## src/rtl/clk_burst_scheduler_pkg.sv

```systemverilog
// Shared types and constants for the burst clock scheduler and its pulse generator.
package clk_burst_scheduler_pkg;

  // Width of the requested pulse count.
  localparam int LEN_W = 8;

  // Output clock shaping modes.
  localparam logic MODE_DIV2 = 1'b0;
  localparam logic MODE_DIV4 = 1'b1;

  // Requester identities, used for both the owner output and the round-robin pointer.
  localparam logic OWNER_A = 1'b0;
  localparam logic OWNER_B = 1'b1;

  // Scheduler states: waiting, shaping pulses, and the single quiet cycle after a burst.
  typedef enum logic [1:0] {
    ST_IDLE = 2'd0,
    ST_RUN  = 2'd1,
    ST_GAP  = 2'd2
  } state_t;

  // Phase value that closes one output period for the given mode.
  function automatic logic [1:0] last_phase(input logic mode);
    return (mode == MODE_DIV4) ? 2'd3 : 2'd1;
  endfunction

endpackage

```

## src/rtl/clk_burst_scheduler_burst_pulse_gen.sv

```systemverilog
// Phase and remaining-pulse counters plus the registered burst clock output.
// The top tells it when a burst is granted (load) and while the FSM is in RUN;
// it reports back when the current RUN cycle is the last one of the burst.
module burst_pulse_gen
  import clk_burst_scheduler_pkg::*;
(
  input  logic             i_clk,
  input  logic             i_reset,
  input  logic             i_load,
  input  logic [LEN_W-1:0] i_len,
  input  logic             i_mode,
  input  logic             i_run,
  input  logic             i_abort,
  output logic             o_clk_out,
  output logic             o_end
);

  logic [1:0]       r_phase;
  logic [LEN_W-1:0] r_remaining;
  logic             r_mode;
  logic             r_clk_out;

  logic             w_last;
  logic             w_end;
  logic [1:0]       w_phase_nxt;

  // Decode the end of a period and the end of the burst from the current counters.
  // A zero-length burst ends on its very first RUN cycle without any pulse.
  always_comb begin
    w_last      = (r_phase == last_phase(r_mode));
    w_end       = (r_remaining == '0) || (w_last && (r_remaining == LEN_W'(1)));
    w_phase_nxt = w_last ? 2'd0 : (r_phase + 2'd1);
  end

  // Load counters on a grant, advance them while running, and register clk_out
  // so that it is high exactly in phase 0 of every period of a live burst.
  always_ff @(posedge i_clk) begin
    if (i_reset) begin
      r_phase     <= 2'd0;
      r_remaining <= '0;
      r_mode      <= MODE_DIV2;
      r_clk_out   <= 1'b0;
    end else if (i_load) begin
      r_phase     <= 2'd0;
      r_remaining <= i_len;
      r_mode      <= i_mode;
      r_clk_out   <= (i_len != '0);
    end else if (i_run) begin
      if (w_last && (r_remaining != '0)) begin
        r_remaining <= r_remaining - LEN_W'(1);
      end
      r_phase   <= w_phase_nxt;
      r_clk_out <= (w_phase_nxt == 2'd0) && !w_end && !i_abort;
    end else begin
      r_phase   <= 2'd0;
      r_clk_out <= 1'b0;
    end
  end

  assign o_clk_out = r_clk_out;
  assign o_end     = w_end;

endmodule

```

## src/rtl/clk_burst_scheduler.sv

```systemverilog
// Round-robin burst clock scheduler: arbitrates two requesters, then emits a
// divided clock burst of the granted length followed by one quiet GAP cycle.
module clk_burst_scheduler
  import clk_burst_scheduler_pkg::*;
(
  input  logic             fastclk,
  input  logic             reset,
  input  logic             req_a,
  input  logic             req_b,
  input  logic [LEN_W-1:0] len_a,
  input  logic [LEN_W-1:0] len_b,
  input  logic             mode_a,
  input  logic             mode_b,
  input  logic             abort,
  output logic             gnt_a,
  output logic             gnt_b,
  output logic             clk_out,
  output logic             busy,
  output logic             owner,
  output logic             done,
  output logic             aborted
);

  state_t           r_state;
  logic             r_gnt_a;
  logic             r_gnt_b;
  logic             r_done;
  logic             r_aborted;
  logic             r_owner;
  logic             r_ptr;

  state_t           w_state_nxt;
  logic             w_gnt_a_nxt;
  logic             w_gnt_b_nxt;
  logic             w_done_nxt;
  logic             w_aborted_nxt;
  logic             w_load;
  logic             w_pick_b;
  logic [LEN_W-1:0] w_len;
  logic             w_mode;
  logic             w_end;
  logic             w_run;

  // Round-robin choice: a lone requester wins, and on a tie the requester that
  // was not served last wins. The chosen requester's len/mode are forwarded.
  always_comb begin
    w_pick_b = req_b && (!req_a || (r_ptr == OWNER_A));
    w_len    = w_pick_b ? len_b  : len_a;
    w_mode   = w_pick_b ? mode_b : mode_a;
  end

  // Next-state and registered-output decode. GAP hands straight back to
  // arbitration, so a requester already waiting is granted in the cycle right
  // after GAP; with nothing pending GAP falls to IDLE. Abort wins over a
  // natural end in the same cycle.
  always_comb begin
    w_state_nxt   = r_state;
    w_gnt_a_nxt   = 1'b0;
    w_gnt_b_nxt   = 1'b0;
    w_done_nxt    = 1'b0;
    w_aborted_nxt = 1'b0;
    w_load        = 1'b0;
    case (r_state)
      ST_IDLE, ST_GAP: begin
        if (req_a || req_b) begin
          w_state_nxt = ST_RUN;
          w_load      = 1'b1;
          w_gnt_a_nxt = !w_pick_b;
          w_gnt_b_nxt = w_pick_b;
        end else begin
          w_state_nxt = ST_IDLE;
        end
      end
      ST_RUN: begin
        if (abort) begin
          w_state_nxt   = ST_GAP;
          w_done_nxt    = 1'b1;
          w_aborted_nxt = 1'b1;
        end else if (w_end) begin
          w_state_nxt   = ST_GAP;
          w_done_nxt    = 1'b1;
        end
      end
      default: begin
        w_state_nxt = ST_IDLE;
      end
    endcase
  end

  // State, grant/done pulses, owner and round-robin pointer registers.
  // The pointer starts at B so that A wins the first tie.
  always_ff @(posedge fastclk) begin
    if (reset) begin
      r_state   <= ST_IDLE;
      r_gnt_a   <= 1'b0;
      r_gnt_b   <= 1'b0;
      r_done    <= 1'b0;
      r_aborted <= 1'b0;
      r_owner   <= OWNER_A;
      r_ptr     <= OWNER_B;
    end else begin
      r_state   <= w_state_nxt;
      r_gnt_a   <= w_gnt_a_nxt;
      r_gnt_b   <= w_gnt_b_nxt;
      r_done    <= w_done_nxt;
      r_aborted <= w_aborted_nxt;
      if (w_load) begin
        r_owner <= w_pick_b ? OWNER_B : OWNER_A;
        r_ptr   <= w_pick_b ? OWNER_B : OWNER_A;
      end
    end
  end

  assign w_run = (r_state == ST_RUN);

  burst_pulse_gen u_pulse_gen (
    .i_clk     (fastclk),
    .i_reset   (reset),
    .i_load    (w_load),
    .i_len     (w_len),
    .i_mode    (w_mode),
    .i_run     (w_run),
    .i_abort   (abort),
    .o_clk_out (clk_out),
    .o_end     (w_end)
  );

  assign gnt_a   = r_gnt_a;
  assign gnt_b   = r_gnt_b;
  assign done    = r_done;
  assign aborted = r_aborted;
  assign owner   = r_owner;
  assign busy    = (r_state != ST_IDLE);

endmodule

```

## config.mk

```make
export PLATFORM = ihp-sg13g2
export DESIGN_NAME = clk_burst_scheduler
export DESIGN_NICKNAME = d
export VERILOG_FILES = /design/src/rtl/clk_burst_scheduler_pkg.sv /design/src/rtl/clk_burst_scheduler_burst_pulse_gen.sv /design/src/rtl/clk_burst_scheduler.sv
export SDC_FILE = /design/constraint.sdc
export NUM_CORES = 1
export LEC_CHECK = 0
export ABC_AREA = 1
export ABC_CLOCK_PERIOD_IN_PS = 950
export BUFFER_PORTS_ARGS = -buffer_cell sg13g2_buf_4
export CAP_MARGIN = 25
export CORE_UTILIZATION = 51
export CTS_BUF_LIST = sg13g2_buf_4 sg13g2_buf_8
export CTS_CLUSTER_SIZE = 6
export DETAILED_ROUTE_END_ITERATION = 10
export MAX_ROUTING_LAYER = Metal4
export PLACE_DENSITY = 0.79
export SKIP_LAST_GASP = 1
export SYNTH_ARGS = -nofsm -noshare
export SYNTH_HDL_FRONTEND = slang
export SYNTH_SLANG_ARGS = --single-unit
```

## constraint.sdc

```tcl
create_clock -name fastclk -period 0.95 [get_ports fastclk]
set_input_delay 0.0475 -clock fastclk [delete_from_list [all_inputs] [get_ports fastclk]]
set_output_delay 0.0475 -clock fastclk [all_outputs]
set_load 0.01 [all_outputs]
```

## Word level (Yosys, flattened, before mapping)

Index checks and enable logic that the tools add are counted.

| cells by class | value |
|---|---|
| add/subtract/negate cells | 2 |
| multiply operators | 0 |
| div/mod/pow operators | 0 |
| $lt $le $gt $ge | 0 |
| eq/ne operators | 5 |
| shift-type cells | 0 |
| muxes and demuxes | 19 |
| bitwise logic cells | 4 |
| reduce and logical (&&, ||, !) cells | 25 |

Operator list:

| cell | count |
|---|---|
| two-way mux 8 bit | 4 |
| nonzero test 8 bit | 2 |
| two-way mux 1 bit | 10 |
| equality test 8 x 1 -> 1 bit (second input constant) | 1 |
| zero test 8 bit | 1 |
| two-way mux 2 bit | 4 |
| subtractor 8 x 1 -> 8 bit (second input constant) | 1 |
| nonzero test 2 bit | 3 |
| OR reduction 3 bit | 2 |
| logical AND 1 bit | 5 |
| zero test 1 bit | 4 |
| zero test 2 bit | 2 |
| inverter 1 bit | 4 |
| one-hot mux 2 bit (2 select lines) | 1 |
| OR reduction 2 bit | 2 |
| logical OR 1 bit | 3 |
| inequality test 3 bit (second input constant) | 1 |
| adder 2 x 1 -> 2 bit (second input constant) | 1 |
| equality test 2 x 1 -> 1 bit (second input constant) | 1 |
| equality test 2 bit | 1 |
| equality test 2 bit (second input constant) | 1 |
| AND reduction 2 bit | 1 |

| word-level totals | value |
|---|---|
| register bits after elaboration | 20 |
| bits in latches | 0 |
| bits in writable memories | 0 |
| memory bits (read-only) | 0 |
| input port bits | 23 |
| logic and storage cells | 66 |
| memories | 0 |

## Depth between registers and ports, before layout

| depth | value |
|---|---|
| word-level depth | 9 |
| depth in mapped cells | 10 |
| gate-level depth less buffers | 9 |

## Hierarchy

Synthesis repeated with hierarchy kept, for this count alone.

| second synthesis, totals | value |
|---|---|
| cell total of the unflattened synthesis | 181 |
| area, all modules | 2,333.3 um^2 |

By module, submodules not included:

| module | instances | cells each | area an instance (um^2) |
|---|---|---|---|
| burst_pulse_gen | 1 | 118 | 1,457.0 |
| clk_burst_scheduler | 1 | 63 | 876.4 |

## Worst setup path after synthesis

Ideal clock, no wire load.

| path | value |
|---|---|
| path kind | register -> register |
| from | register u_pulse_gen.r_remaining[0] |
| to | register u_pulse_gen.r_remaining[5] |
| arrival time | 0.862 ns |
| path slack | -0.030 ns |
| stages on the path, launching flop included | 10 |
| path buffers | 1 |
| period minus slack after synthesis | 0.980 ns |
| cells stage by stage | dfrbpq_1 -> nor2_2 -> nand2_2 -> nor2_2 -> nand2_2 -> nand3_1 -> buf_8 -> nand2_2 -> nor2b_1 -> nor2_2 |

| between the ends | value |
|---|---|
| longest elaborated chain between the ends | 4 |
| elaborated cells on any way between the ends | 8 |

RTL lines:

| item | line | text |
|---|---|---|
| from (decl) | clk_burst_scheduler_burst_pulse_gen.sv:19 | `logic [LEN_W-1:0] r_remaining;` |
| from (signal assigned) | clk_burst_scheduler_burst_pulse_gen.sv:45 | `r_remaining <= i_len;` |
| from (signal assigned) | clk_burst_scheduler_burst_pulse_gen.sv:50 | `r_remaining <= r_remaining - LEN_W'(1);` |
| subtractor 8 x 1 -> 8 bit / nonzero test 8 bit (equally long branches) | clk_burst_scheduler_burst_pulse_gen.sv:50, clk_burst_scheduler_burst_pulse_gen.sv:49 |  |
| two-way mux 8 bit / logical AND 1 bit (equally long branches) | clk_burst_scheduler_burst_pulse_gen.sv:49 | `if (w_last && (r_remaining != '0)) begin` |
| two-way mux 8 bit / nonzero test 2 bit (equally long branches) | n/a |  |
| two-way mux 8 bit / AND reduction 2 bit (equally long branches) | n/a |  |

Parallel ways exist; a longest one is shown, timed or not. The select of a mux whose other input is x is not followed.
A chain may end at the register's enable or synchronous reset.

## Final worst setup path

| path | value |
|---|---|
| from | register u_pulse_gen.r_remaining[3] |
| to | register u_pulse_gen.r_remaining[1] |

| between the ends | value |
|---|---|
| longest elaborated chain between the ends | 4 |

RTL lines:

| item | line |
|---|---|
| nonzero test 8 bit | clk_burst_scheduler_burst_pulse_gen.sv:49 |
| logical AND 1 bit | clk_burst_scheduler_burst_pulse_gen.sv:49 |
| nonzero test 2 bit (no line) | n/a |
| AND reduction 2 bit (no line) | n/a |

Every way passes these cells.

==> results.yml <==
logic_synthesis:
  synth.most_common_cell: "nand2_1"
  seq_area_frac_synth_pct: 43.0
  synth_area_sq_mm: 0.00228
  synth_top_flop_cell: "dfrbpq_1"
  yosysTopAreaCell: "dfrbpq_1"
  synth.area.top_cells: "dfrbpq_1 43%, nand2_1 13%, nor2_1 8.3%"
  synthTopCellsByCount: "40 x nand2_1, 26 x nor2_1, 20 x dfrbpq_1"
  avgSynthCellArea_sq_um: 12.9
  syn_inst: 177
  yosys_warnings: 1
  synth_seq_cells: 20
  synth_top_area_share_pct: 43.0
  synth_cell_types: 20
critical_path:
  crit_required_ps: 1040
  startpoint_type: "flip-flop"
  cpPeakStageDelay_ps: 200
  cp_cell_sequence: "nor2_2, nand2_2, nor2_2, nand2_2, nand3_1, nand2_2, buf_1, nor2_2, nor2_1"
  crit_buf_inv: 1
  end_kind: "flip-flop"
  cp.depth: 9
  path_class: "reg -> reg"
  r2r_cells: 9
  crit_family: "simple AND/OR/NAND/NOR gates"
  worst_path_max_delay_cell: "dfrbpq_2"
  crit_arrival_ps: 1100
  path_max_fanout: 8
power_and_ir_drop:
  power.density_mw_per_mm2: 722
  ir_drop_mv: 11.5
  p_leak_nw: 84.8
place:
  io_buffer_count: 29
  place_area_sq_mm: 0.00299
  place_congestion: 0.608
  hpwl_mm: 3.89
  dpl_worst_slack_ps: -121
floorplanning:
  dieHeight_microns: 102
  die-area_sq_mm: 0.0104
  num_io_pins: 30
  dieWidth_microns: 102
  rows: 17
  start_util_pct: 53.5
  core_area_sq_mm: 0.00426
  nWellTaps: 0
routing:
  routedWlPerCell_microns: 18.4
  drtPass1Iterations: 4
  drc_errors: 0
  wl_metal3_mm: 1.83
  top_layer: "Metal4"
  route.layer.metal2.wl_mm: 2.91
  viasPerCell: 5.07
  drtIter0Drc: 89
  ant_nets: 0
  wl_metal4_microns: 162
  wl_mm: 4.90
  vias: 1353
sta:
  skew_ps: 11.4
  maxSlewViolCount: 0
  finalCritPeriodShare_pct: 106
  timing.fmax_ghz: 0.990
  worstMarginPinSlew_ps: 177
  drv_fanout: 0
  hold_viol_final: 0
  whs_ps: 20.9
  setup_viol: 9
  rsz0062_at_grt: "yes"
  max_slew_margin_pct: 92.9
  min_period_ps: 1010
  setup_ws_ps: -60.0
finish:
  synthToLayoutAreaGrowth_pct: 45.0
  antennaDiodeCount: 0
  finalNetCount: 290
  drive_above_1_share_pct: 31.5
  final_area_sq_mm: 0.00330
  final_util_pct: 77.6
run:
  cap_violations: 0
clocking:
  cts_tree: "done"
  clock-root-buffer: "buf_4"
  worstSkewPairLatency_ps: 200
  cts_num_sinks: 20
  htree_levels: 2
  cts_buffer_depth: 2
  clkTransAtPathRegs_ps: 50
  cts_buffers: 5
global_routing:
  gr-usage-all-layers_pct: 9.96
  grt_overflow: 0
  grt_pass1_vias: 1371
  grt_max_degree: 9
  grt_pass1_wl_mm: 8.19
  grt_antenna_before_repair: 0
run_status:
  violations: "setup timing"
  status: "complete, but fails checks"
worst_hold_path:
  min_path_type: "in -> reg"
  whs_path_depth: 3
cells in the final DEF (no fill, tap or decap), drive strengths merged:
| cell type | count |
|---|---|
| nand3 | 11 |
| nor2b | 8 |
| nand2b | 5 |
| buf | 72 |
| inv | 22 |
| nor3 | 4 |
| o21ai | 12 |
| dlygate4sd3 | 1 |
| a221oi | 1 |
| nor2 | 33 |
| dfrbpq | 20 |
| tiehi | 20 |
| nand3b | 1 |
| a21oi | 11 |
| xnor2 | 2 |
| nand2 | 44 |
worst paths after layout:
path	start	endpoint	slack, ps
worst max-delay path	u_pulse_gen.r_remaining[3]	u_pulse_gen.r_remaining[1]	-60
worst min-delay path	abort	aborted	20
worst max register to register	u_pulse_gen.r_remaining[3]	u_pulse_gen.r_remaining[1]	-60
worst min register to register	u_pulse_gen.r_phase[0]	u_pulse_gen.r_phase[0]	280
flip-flops by register name, summed over array words and instances, names as in the netlist:
signal                   cells
owner                        1
u_pulse_gen.r_phase          2
r_ptr                        1
aborted                      1
gnt_b                        1
r_state                      2
u_pulse_gen.r_remaining      8
u_pulse_gen.r_mode           1
u_pulse_gen.o_clk_out        1
done                         1
gnt_a                        1
metrics by stage:
step,cells,total power [mW],TNS [ps]
5_1_grt,267,2.52,-1040
3_3_place_gp,249,1.86,-53.2
6_report,267,2.39,-254
4_1_cts,264,2.33,-48.5
2_1_floorplan,196,1.67,-26.8
3_5_place_dp,249,1.89,-407
metal layers:
metal   up-vias  GRT usage (%)
Metal3       34           9.56
Metal1      734              -
Metal2      585           20.5
Metal5        -              -
Metal4        0              0
cells by family after synthesis:
kind of cell | count (synthesis) | share of synthesized area [%]
buffers and inverters | 24 | 7.64
flip-flops | 20 | 43.0
XOR/XNOR | 2 | 1.27
AO/OA/AOI/OAI | 24 | 9.79
other | 1 | 0.318
AND/OR/NAND/NOR | 106 | 38.0
layout make-up:
cell class | count | area [sq um]
tie | 20 | 145
multi-input combinational | 132 | 1210
clock buffer | 5 | 72.6
clock inverter | 2 | 10.9
timing repair buffer | 68 | 757
fill | 187 | 953
inverter | 20 | 118
sequential | 20 | 987
tightest hold or removal path: stages:
cell	delay (ps)
buf_4	60
inv_1	40
nor2_1	30
power breakdown:
group,internal (mW),switching [mW]
logic,0.326,0.361
registers,1.26,0.0330
clock network,0.200,0.207
repair_timing:
item / in CTS / in global routing
hold buffers: 0 / 1
setup buffers: 8 / 2
gates cloned: 0 / 0
pin swaps: 6 / 10
gates resized for setup: 15 / 19
endpoints found under the setup margin: 10 / 16
hold endpoints to repair: 0 / 2
Power figures use the tool's default switching activity.
